$ cat src/rtl/uart_pkg.sv
// -----------------------------------------------------------------------------
// uart_pkg
// Shared definitions for the UART transmit path: FSM state encodings, serial
// line levels and parity type codes, plus a small parity helper.
// No ports (package).
// -----------------------------------------------------------------------------
package uart_pkg;

   typedef enum logic [2:0] {
      ST_IDLE   = 3'd0,
      ST_START  = 3'd1,
      ST_DATA   = 3'd2,
      ST_PARITY = 3'd3,
      ST_STOP   = 3'd4
   } tx_state_e;

   localparam logic LINE_IDLE = 1'b1;
   localparam logic START_LVL = 1'b0;
   localparam logic STOP_LVL  = 1'b1;

   localparam logic PAR_EVEN  = 1'b0;
   localparam logic PAR_ODD   = 1'b1;

   // xor_all is the XOR of all data bits, which is already the even-parity bit;
   // odd parity is simply its complement.
   function automatic logic parity_bit(input logic xor_all, input logic par_typ);
      return (par_typ == PAR_EVEN) ? xor_all : ~xor_all;
   endfunction

endpackage

$ cat src/rtl/uart_tx_serializer.sv
// -----------------------------------------------------------------------------
// uart_tx_serializer
// Holds the word being transmitted and a bit counter, and selects the data
// bit that the top-level output register should load next.
// Ports:
//   clk_TX    in   TX baud clock
//   rst       in   async active-low reset
//   load      in   latch din and clear the bit counter
//   shift_en  in   advance to the next data bit
//   din       in   parallel word (DATAWIDTH bits)
//   ser_bit   out  data bit the line carries in the next cycle
//   ser_done  out  the last data bit is currently on the line
//   par_bit   out  XOR of the latched word (even-parity bit)
// -----------------------------------------------------------------------------
module uart_tx_serializer #(
   parameter int DATAWIDTH = 8
) (
   input  logic                 clk_TX,
   input  logic                 rst,
   input  logic                 load,
   input  logic                 shift_en,
   input  logic [DATAWIDTH-1:0] din,
   output logic                 ser_bit,
   output logic                 ser_done,
   output logic                 par_bit
);

   localparam int CW = (DATAWIDTH > 1) ? $clog2(DATAWIDTH) : 1;
   localparam logic [CW-1:0] LAST_IDX = CW'(DATAWIDTH - 1);

   logic [DATAWIDTH-1:0] data_q, data_d;
   logic [CW-1:0]        cnt_q,  cnt_d;

   always_comb begin
      data_d = data_q;
      cnt_d  = cnt_q;
      if (load) begin
         data_d = din;
         cnt_d  = '0;
      end else if (shift_en && (cnt_q != LAST_IDX)) begin
         // Saturating: the counter stops at the last bit index.
         cnt_d = cnt_q + 1'b1;
      end
   end

   always_ff @(posedge clk_TX or negedge rst) begin
      if (!rst) begin
         data_q <= '0;
         cnt_q  <= '0;
      end else begin
         data_q <= data_d;
         cnt_q  <= cnt_d;
      end
   end

   // The line output is registered in the top, so the bit it loads must be the
   // one selected by the post-update counter value, not the current one.
   assign ser_bit  = data_q[cnt_d];
   assign ser_done = (cnt_q == LAST_IDX);
   assign par_bit  = ^data_q;

endmodule

$ cat src/rtl/uart_tx.sv
// -----------------------------------------------------------------------------
// uart_tx
// UART transmitter. Accepts a word on DATA_VALID while idle and sends one
// frame: start bit, DATAWIDTH data bits LSB first, optional parity, one stop
// bit. One bit per clk_TX cycle. TX_OUT and busy are registered.
// Ports:
//   clk_TX      in   TX baud clock, one bit period per cycle
//   rst         in   async active-low reset
//   P_DATA      in   parallel word to send
//   DATA_VALID  in   P_DATA valid; accepted only while busy==0
//   PAR_EN      in   1 = append parity bit
//   PAR_TYP     in   0 = even parity, 1 = odd parity
//   TX_OUT      out  serial line, idles high
//   busy        out  frame in progress
// -----------------------------------------------------------------------------
module uart_tx
   import uart_pkg::*;
#(
   parameter int DATAWIDTH = 8
) (
   input  logic                 clk_TX,
   input  logic                 rst,
   input  logic [DATAWIDTH-1:0] P_DATA,
   input  logic                 DATA_VALID,
   input  logic                 PAR_EN,
   input  logic                 PAR_TYP,
   output logic                 TX_OUT,
   output logic                 busy
);

   tx_state_e state_q, state_d;
   logic      tx_q, tx_d;
   logic      busy_q, busy_d;
   logic      par_en_q, par_en_d;
   logic      par_typ_q, par_typ_d;

   logic      load;
   logic      shift_en;
   logic      ser_bit;
   logic      ser_done;
   logic      par_bit;

   uart_tx_serializer #(
      .DATAWIDTH (DATAWIDTH)
   ) u_ser (
      .clk_TX   (clk_TX),
      .rst      (rst),
      .load     (load),
      .shift_en (shift_en),
      .din      (P_DATA),
      .ser_bit  (ser_bit),
      .ser_done (ser_done),
      .par_bit  (par_bit)
   );

   // state_q names what the line is carrying this cycle; tx_d/busy_d are the
   // line values for the state being entered, so outputs change on the same
   // edge as the state and acceptance-to-start-bit latency is one cycle.
   always_comb begin
      state_d   = state_q;
      tx_d      = tx_q;
      busy_d    = busy_q;
      par_en_d  = par_en_q;
      par_typ_d = par_typ_q;
      load      = 1'b0;
      shift_en  = 1'b0;

      case (state_q)
         ST_IDLE: begin
            tx_d   = LINE_IDLE;
            busy_d = 1'b0;
            if (DATA_VALID) begin
               load      = 1'b1;
               par_en_d  = PAR_EN;
               par_typ_d = PAR_TYP;
               state_d   = ST_START;
               tx_d      = START_LVL;
               busy_d    = 1'b1;
            end
         end
         ST_START: begin
            state_d = ST_DATA;
            tx_d    = ser_bit;
            busy_d  = 1'b1;
         end
         ST_DATA: begin
            busy_d = 1'b1;
            if (ser_done) begin
               if (par_en_q) begin
                  state_d = ST_PARITY;
                  tx_d    = parity_bit(par_bit, par_typ_q);
               end else begin
                  state_d = ST_STOP;
                  tx_d    = STOP_LVL;
               end
            end else begin
               shift_en = 1'b1;
               tx_d     = ser_bit;
            end
         end
         ST_PARITY: begin
            state_d = ST_STOP;
            tx_d    = STOP_LVL;
            busy_d  = 1'b1;
         end
         ST_STOP: begin
            // Requests during STOP are ignored; the next word is taken in IDLE.
            state_d = ST_IDLE;
            tx_d    = LINE_IDLE;
            busy_d  = 1'b0;
         end
         default: begin
            state_d = ST_IDLE;
            tx_d    = LINE_IDLE;
            busy_d  = 1'b0;
         end
      endcase
   end

   always_ff @(posedge clk_TX or negedge rst) begin
      if (!rst) begin
         state_q   <= ST_IDLE;
         tx_q      <= LINE_IDLE;
         busy_q    <= 1'b0;
         par_en_q  <= 1'b0;
         par_typ_q <= PAR_EVEN;
      end else begin
         state_q   <= state_d;
         tx_q      <= tx_d;
         busy_q    <= busy_d;
         par_en_q  <= par_en_d;
         par_typ_q <= par_typ_d;
      end
   end

   assign TX_OUT = tx_q;
   assign busy   = busy_q;

endmodule
$ cat config.mk
export PLATFORM = ihp-sg13g2
export DESIGN_NAME = uart_tx
export DESIGN_NICKNAME = d
export VERILOG_FILES = /design/src/rtl/uart_pkg.sv /design/src/rtl/uart_tx_serializer.sv /design/src/rtl/uart_tx.sv
export SDC_FILE = /design/constraint.sdc
export NUM_CORES = 1
export LEC_CHECK = 0
export ABC_CLOCK_PERIOD_IN_PS = 3460
export BUFFER_PORTS_ARGS = -buffer_cell sg13g2_buf_2
export CORE_AREA = 25 25 100 96
export DETAILED_ROUTE_END_ITERATION = 8
export DIE_AREA = 0 0 125 121
export SLEW_MARGIN = 20
export SYNTH_ARGS = -nofsm -noshare
export SYNTH_HDL_FRONTEND = slang
export SYNTH_SLANG_ARGS = --single-unit
$ cat constraint.sdc
create_clock -name clk_TX -period 3.46 [get_ports clk_TX]
set_clock_uncertainty 0.1 [all_clocks]
set_input_delay 0.173 -clock clk_TX [delete_from_list [all_inputs] [get_ports clk_TX]]
set_output_delay 0.173 -clock clk_TX [all_outputs]
set_load 0.05 [all_outputs]
==> flow_results.org, run 1 <==
** Worst setup path
- CP endpoint kind :: flip-flop
- Critical Path Start Type :: flip-flop
- Worst setup path start :: state_q[0]$_DFFE_PN0P_
- In this run the worst path has a maximum fanout of 7.
- Reg-to-Reg Start :: state_q[0]$_DFFE_PN0P_
- Kind of critical path :: reg2reg
- At the worst endpoint, the required time is 3440 ps.
- Data arrives at the worst endpoint at between 1000 and 1500 ps.

** Final layout
- In the final design database the tool counted between 100 and 150 nets.
- Cells fill a little under two fifths of the core in the end.
- Of the cells placed in the final design, the portion with a size suffix greater than 1 is ~22%.
- Relative to the synthesized area, the layout overhead comes to 12.3%.
- Area of all placed cells without fillers :: 1920 µm²
- Multi-input gate area :: ~770 µm²
- Across the whole layout, storage elements account for 882 µm².
- # diodes :: 0
- FILL cells :: 328

** Power and ir drop
- Sw Share :: about 29%
- Of the total power, registers draw between 50% and 60%.
- Internal portion of total power :: ~0.65 mW
- In this run the static leakage power is between 200 and 250 nW.
- In this run the power density over the cells is 477 nW/µm².
- Per report_power, the combinational group accounts for 36.1% of the total.
- In this run the power spent charging and discharging nets is between 0.2 and 0.3 mW.
- Maximum ir drop on the vdd rail :: 2.21 mV
- The share of total power dissipated in the clock network is 11.4%.

** Detailed routing
- For this run, design rule violations remaining after detail routing come to 0.
- Number of violations reported at the end of detailed-routing iteration 0 :: 59
- First-pass detailed-route iteration total :: 4
- After detailed routing, the average wire length per cell comes to 25.1 µm.
- Total detailed-routing wirelength :: between 2000 and 3000 µm
- Vias after detailed routing :: approximately 670
- Via-per-instance ratio :: between 6 and 7
- Number of routed nets with antenna violations :: 0

** Clock tree
- For this design, the CTS-stage hold fixing added 0 buffers.
- Num CTS Buffers :: 5
- The tree is rooted in a buf_4.
- After clock tree synthesis, the setup repair step added 0 buffers.
- CTS built an H-tree with a depth of 2.
- Clock-pin slew of the registers on the worst-case setup and hold paths :: approximately 40 ps
- In this run, post-CTS repair resized a total of 0 instances.
- Clock tree synthesis found a total of 18 sinks.
- Clock tree from TritonCTS :: done
- Counting along the longest clock path gives a buffer depth of 2.
- The later pin in the worst-skew pair is clocked with a latency of ~190 ps.

** Logic synthesis
- Part of the Yosys area used for sequential elements :: roughly half
- The synthesized design contains 18 register bits.
- Most used flip-flop cell after synthesis :: dfrbpq_1
- Area of the mapped netlist :: ~1700 µm²
- Synthesized-area fraction occupied by xor and xnor cells :: under 10%
- The synthesized netlist contains 23 unique library cells.
- Counting every instance in the synthesized netlist gives 89.
- Share of the synthesized area in compound gates (AO/OA/AOI/OAI) :: just under 9%
- For this run, the number of Yosys warnings is 1.
- Cells taking the most area after synthesis :: dfrbpq_1 (52%), mux2_1 (12%), xnor2_1 (5.9%)
- Mean instance size in the synthesized netlist :: ~19 µm²
- Post-Syn Nets :: approximately 100
- Cell type contributing the most total cell area after synthesis :: dfrbpq_1
- Simple-gate area share of the yosys netlist :: a little over an eighth
- The share of synthesized area in the top cell type comes to 51.6%.
- Most repeated cell in the gate-level netlist after synthesis :: dfrbpq_1
- By count the netlist is led by dfrbpq_1 (18), mux2_1 (11), nor2_1 (8), o21ai_1 (8), xnor2_1 (7).
- By area, the combinational part of the netlist is dominated by multiplexers.
- The portion of synthesized area spent on multiplexers is between 15 and 20%.

** Timing
- Worst setup slack after layout :: ~2100 ps
- The routed design could run at a clock period as short as 1350 ps.
- Measured against its own limit, the worst slew margin works out to roughly nine tenths.
- Final Hold Viols :: 0
- Based on the critical path, the design can be clocked at up to roughly 740 MHz.
- The count of final max-slew check failures came to 0.
- Final hold analysis gives a worst-case slack of 75.2 ps.
- The number of max-fanout violations in the final report was 0.
- Measured slew at the worst slew-check pin :: approximately 260 ps
- Unrepaired setup endpoints after global routing :: false
- Adding up every negative setup slack in the final design gives 0 ps.
- After layout, the worst path uses 39.0% of the clock period.
- Setup violations remaining at the end of the flow were counted as 0.

** Run
- The tool flagged a number of max-cap violations equal to 0.

** GRT
- Entering global routing, the biggest net connects 9 pins.
- In the global route stage, overall resource usage came out at 2.89%.
- The number of global-route vias before repair came to around 730.
- The number of antenna violations at the first check in global routing came to 0.
- For this run the aggregate overflow at the end of global routing stands at 0.
- Wire length of the first global-routing pass :: 4630 µm

** Die
- # IOs :: 15
- Die ar. :: roughly 15000 µm²
- Chip Width :: between 100 and 150 µm
- Vertical extent of the die :: around 120 µm
- Placeable core area :: about 5100 µm²
- Starting Density :: about a third
- The floorplan has 18 rows.
- For this floorplan the total number of well-tap instances is 0.

** Placement
- Area post-placement :: 1840 µm²
- Pre-CTS setup slack :: roughly 2100 ps
- Placer's final routability congestion estimate :: around 0.48
- The count of buffers added on input and output ports is 14.
- Detailed placer's ending HPWL :: around 2200 µm

** Min path
- HP Class :: in2reg
- The startpoint identified for the worst hold timing path is PAR_EN.

** Run status
- The flow ran to the end, and the final reports show no timing, DRC or antenna violations.
[layout make-up]
| type | count | share of cell area (%) |
|---|---|---|
| flip-flops and latches | 18 | 45.9 |
| multi-input cells | 63 | 40.1 |
| repair buffers | 17 | 7.75 |
| clock buffers | 5 | 3.78 |
| inverters | 6 | 1.89 |
| clock inverters | 2 | 0.567 |
[worst paths after layout]
path	endpoint	slack, ps	cells past startpoint
max in group asynchronous	par_typ_q$_DFFE_PN0P_	2870	2
worst max-delay path	TX_OUT$_DFF_PN1_	2110	6
worst max register to register	TX_OUT$_DFF_PN1_	2110	6
min in group asynchronous	u_ser.cnt_q[1]$_DFF_PN0_	110	1
worst min-delay path	par_en_q$_DFFE_PN0P_	80	2
worst min register to register	par_typ_q$_DFFE_PN0P_	230	1
[metal layers]
| metal | up-vias | GRT usage (%) | routed length [µm] |
|---|---|---|---|
| Metal5 | - | 0 | 0 |
| Metal4 | 0 | 0 | 44 |
| Metal3 | 10 | 4.95 | 1360 |
| Metal2 | 296 | 6.83 | 1390 |
| Metal1 | 366 | - | - |
[state kept, by name, indices dropped and copies added, names as in the netlist]
name,cells
u_ser.data_q,8
state_q,3
u_ser.cnt_q,3
TX_OUT,1
busy,1
par_en_q,1
par_typ_q,1
[power groups by stage]
stage          Combinational (mW)  Sequential, mW  Clock (mW)
2_1_floorplan               0.278           0.475           0
3_3_place_gp                0.326           0.484           0
3_5_place_dp                0.331           0.486           0
4_1_cts                     0.333           0.484       0.108
5_1_grt                     0.363           0.495       0.118
6_report                    0.331           0.481       0.104
[metrics by stage]
| step | power, mW | cells |
|---|---|---|
| 6_report | 0.916 | 111 |
| 5_1_grt | 0.976 | 111 |
| 4_1_cts | 0.925 | 111 |
| 3_5_place_dp | 0.818 | 104 |
| 3_3_place_gp | 0.810 | 104 |
| 2_1_floorplan | 0.754 | 89 |
[kinds of logic (layout without fill, tap and decap cells)]
kind of cell              after synthesis  after routing
buffers and inverters                   8             30
muxes                                  13             13
xor gates and xnor gates                9              9
DFF                                    18             18
AOI/OAI and AO/OA                      16             16
and+or+nand+nor                        25             25
[critical path, cell delays in order (launching register included)]
cell and delay (ps):
dfrbpq_1 240, or2_2 180, a21oi_1 80, nand3_1 210
mux4_1 260, nand3b_1 80, and4_1 90
[placed cells by master (no fill, tap or decap), drive strengths merged]
cell type / Yosys / layout
mux2: 12 / 12
o21ai: 8 / 8
nand3: 2 / 2
nor3: 2 / 2
nand3b: 3 / 3
a22oi: 1 / 1
a221oi: 1 / 1
nand2: 5 / 5
or2: 1 / 1
inv: 6 / 8
xnor2: 7 / 7
mux4: 1 / 1
and4: 2 / 2
dfrbpq: 18 / 18
nor2: 9 / 9
a21oi: 6 / 6
and2: 1 / 1
buf: 2 / 22
xor2: 2 / 2
Power figures use the tool's default switching activity.
==> run 2, diff against run 1 <==
--- a/config.mk
+++ b/config.mk
@@ -5,7 +5,7 @@
 export SDC_FILE = /design/constraint.sdc
 export NUM_CORES = 1
 export LEC_CHECK = 0
-export ABC_CLOCK_PERIOD_IN_PS = 3460
+export ABC_CLOCK_PERIOD_IN_PS = 1150
 export BUFFER_PORTS_ARGS = -buffer_cell sg13g2_buf_2
 export CORE_AREA = 25 25 100 96
 export DETAILED_ROUTE_END_ITERATION = 8
==> constraint.sdc (replaced) <==
create_clock -name clk_TX -period 1.15 [get_ports clk_TX]
set_clock_uncertainty 0.1 [all_clocks]
set_input_delay 0.0575 -clock clk_TX [delete_from_list [all_inputs] [get_ports clk_TX]]
set_output_delay 0.0575 -clock clk_TX [all_outputs]
set_load 0.05 [all_outputs]
==> flow_results.org, run 2 (synthesis results as in run 1) <==
** Final layout
- Leaving out fill and tap cells, the most frequent cell in the layout is buf_1.
- Measured on the finished design, the core utilization comes to about 46%.
- FILL cells :: 303
- Fraction of final layout cells with drive strength greater than 1 :: around a quarter
- Most frequent cells in the layout :: buf_1 (26), buf_2 (18), dfrbpq_1 (12), dlygate4sd3_1 (12), mux2_1 (11)
- Largest registers ranked by flip-flop count :: u_ser.data_q (8), state_q (3), u_ser.cnt_q (3)
- Reg with most FFs :: u_ser.data_q
- # diodes :: 0
- Relative to the synthesized area, the layout overhead comes to 37.5%.
- For this run, the post-layout net count is ~160.
- Max FFs per register :: 8

** Detailed routing
- The routed design uses 90 µm of Metal4 wire.
- The count of nets left with antenna violations once routing finished came out at 0.
- Number of violations reported at the end of detailed-routing iteration 0 :: 86
- Dividing the detail-routed via count by the number of cells gives around 5.5.
- Total detailed-routing wirelength :: roughly 3300 µm
- Total routed wire length on the Metal2 layer :: roughly 1700 µm
- Routed WL per cell :: 21.9 µm
- Vias after detailed routing :: 838
- For this run, the detailed router's first-pass iteration total came to 5.
- DRC violations left :: 0
- In the detailed route, the total length drawn on Metal3 is about 1500 µm.

** Timing
- For the pin with the worst max-slew slack, the measured transition is ~240 ps.
- The worst path uses 103% of the clock period.
- The count of final max-slew check failures is 0.
- Worst setup slack after layout :: -33.1 ps
- After layout, the minimum clock period comes to around 1200 ps.
- Max-slew headroom :: between 90% and 100%
- Setup violations remaining at the end of the flow were counted as 1.
- Unrepaired setup endpoints after global routing :: true
- Final Hold Viols :: 0
- For this run, the top clock speed supported by timing is approximately 850 MHz.
- The number of max-fanout violations in the final report is 0.
- Hold_ws :: roughly 49 ps

** Die
- Across the placement rows, the number of tap cells is 0.
- Starting Density :: 33.8%
- After floorplanning, the core was divided into 18 placement rows.
- Placeable core area :: between 5000 and 6000 µm²
- The die is between 100 and 150 µm wide.
- 15 I/O pins were placed.
- Vertical extent of the die :: 121 µm
- Die ar. :: 15100 µm²

** Clock tree
- CTS built an H-tree with a depth of 2.
- Worst skew pair latency :: 190 ps
- TritonCTS created 5 clock buffers.
- Clock-pin slew of the registers on the worst-case setup and hold paths :: ~40 ps
- Clock tree synthesis selected as its root buffer the cell buf_4.
- TritonCTS built the clock tree.
- No sink is reached through more buffers than the 2 on the longest clock path.
- Num Clock Sinks :: 18

** Worst setup path
- In this run the worst path has a maximum fanout of 4.
- STA puts the critical path data required time at 1120 ps.
- The worst setup path is captured at a flip-flop.
- Critical Path Start Type :: flip-flop
- The critical path is of the reg2reg type.
- For the worst flop-to-flop path, the logic depth is 7.
- For the worst setup path, the data arrival time is between 1000 and 1500 ps.

** Power and ir drop
- VDD sags by at most just under 20 mV.
- Leakage power summed over all cells :: around 180 nW
- In this run the power density over the cells is 1280 nW/µm².

** Placement
- Placer's final routability congestion estimate :: between 0.4 and 0.5
- The HPWL after detailed placement is ~2600 µm.
- # port buffers :: 14
- Pre-CTS setup slack :: -56.7 ps

** Run status
- Outcome :: finished, violations left
- The final reports fail on negative setup slack.

** GRT
- Wire length of the first global-routing pass :: between 5000 and 6000 µm
- Entering global routing, the biggest net connects 9 pins.
- The total overflow left after global routing is 0.
- Overall fraction of global-route tracks in use :: approximately 3.3%
- The number of antenna violations at the first check in global routing was 0.
- The number of global-route vias before repair was 862.

** Min path
- The min-delay analysis places its worst path in the category in2reg.
- Counting instances, the worst hold path has a depth of 5.

** Run
- Max-capacitance violation count :: 0
==> run 2: what timing repair did <==
item,4_1_cts,5_1_grt
hold buffers,12,0
resized for setup,3,0
pin swaps,3,1
setup buffers,5,0
hold endpoints to repair,13,0
endpoints found under the setup margin,1,1
==> run 2: worst paths after layout <==
path	from	to	slack, ps
max	state_q[2]$_DFFE_PN0P_	TX_OUT$_DFF_PN1_	-30
min	DATA_VALID	state_q[0]$_DFFE_PN0P_	50
max reg2reg	state_q[2]$_DFFE_PN0P_	TX_OUT$_DFF_PN1_	-30
min reg2reg	par_typ_q$_DFFE_PN0P_	par_typ_q$_DFFE_PN0P_	230
max in group asynchronous	rst	u_ser.data_q[0]$_DFFE_PN0P_	320
min in group asynchronous	rst	state_q[0]$_DFFE_PN0P_	320
==> run 2: stage by stage <==
stage,cells,cell area (µm²),total power [mW],setup TNS (ps)
floorplan,89,1720,2.28,0
global placement,126,2020,2.62,-20.1
detailed placement,126,2020,2.65,-56.7
CTS,151,2350,3.05,-44.8
global route,151,2350,3.20,-114
finish,151,2350,3.02,-33.1
==> run 2: worst max-delay path, stage by stage (launching register included) <==
cell and delay, ps:
dfrbpq_2 200, or2_2 160, a21oi_2 70, nand3_1 70
buf_4 100, mux4_1 200, nand3b_1 80, and4_1 90
==> run 2: report_power, final <==
part / switching [mW] / internal, mW
clock network: 0.149 / 0.175
registers: 0.140 / 1.27
logic: 0.571 / 0.712
==> run 2: area by class of cell <==
class	instances	area (µm²)	share of cell area (%)
inverter	6	36.3	1.54
clock buffer	6	79.8	3.40
sequential	18	893	38.0
timing repair buffer	56	555	23.6
clock inverter	2	10.9	0.463
multi-input combinational	63	775	33.0
==> run 2: metal layers <==
metal,GRT usage (%),share of wire [%]
Metal5,0,0.36
Metal4,0,2.7
Metal3,5.42,45
Metal2,8.31,52
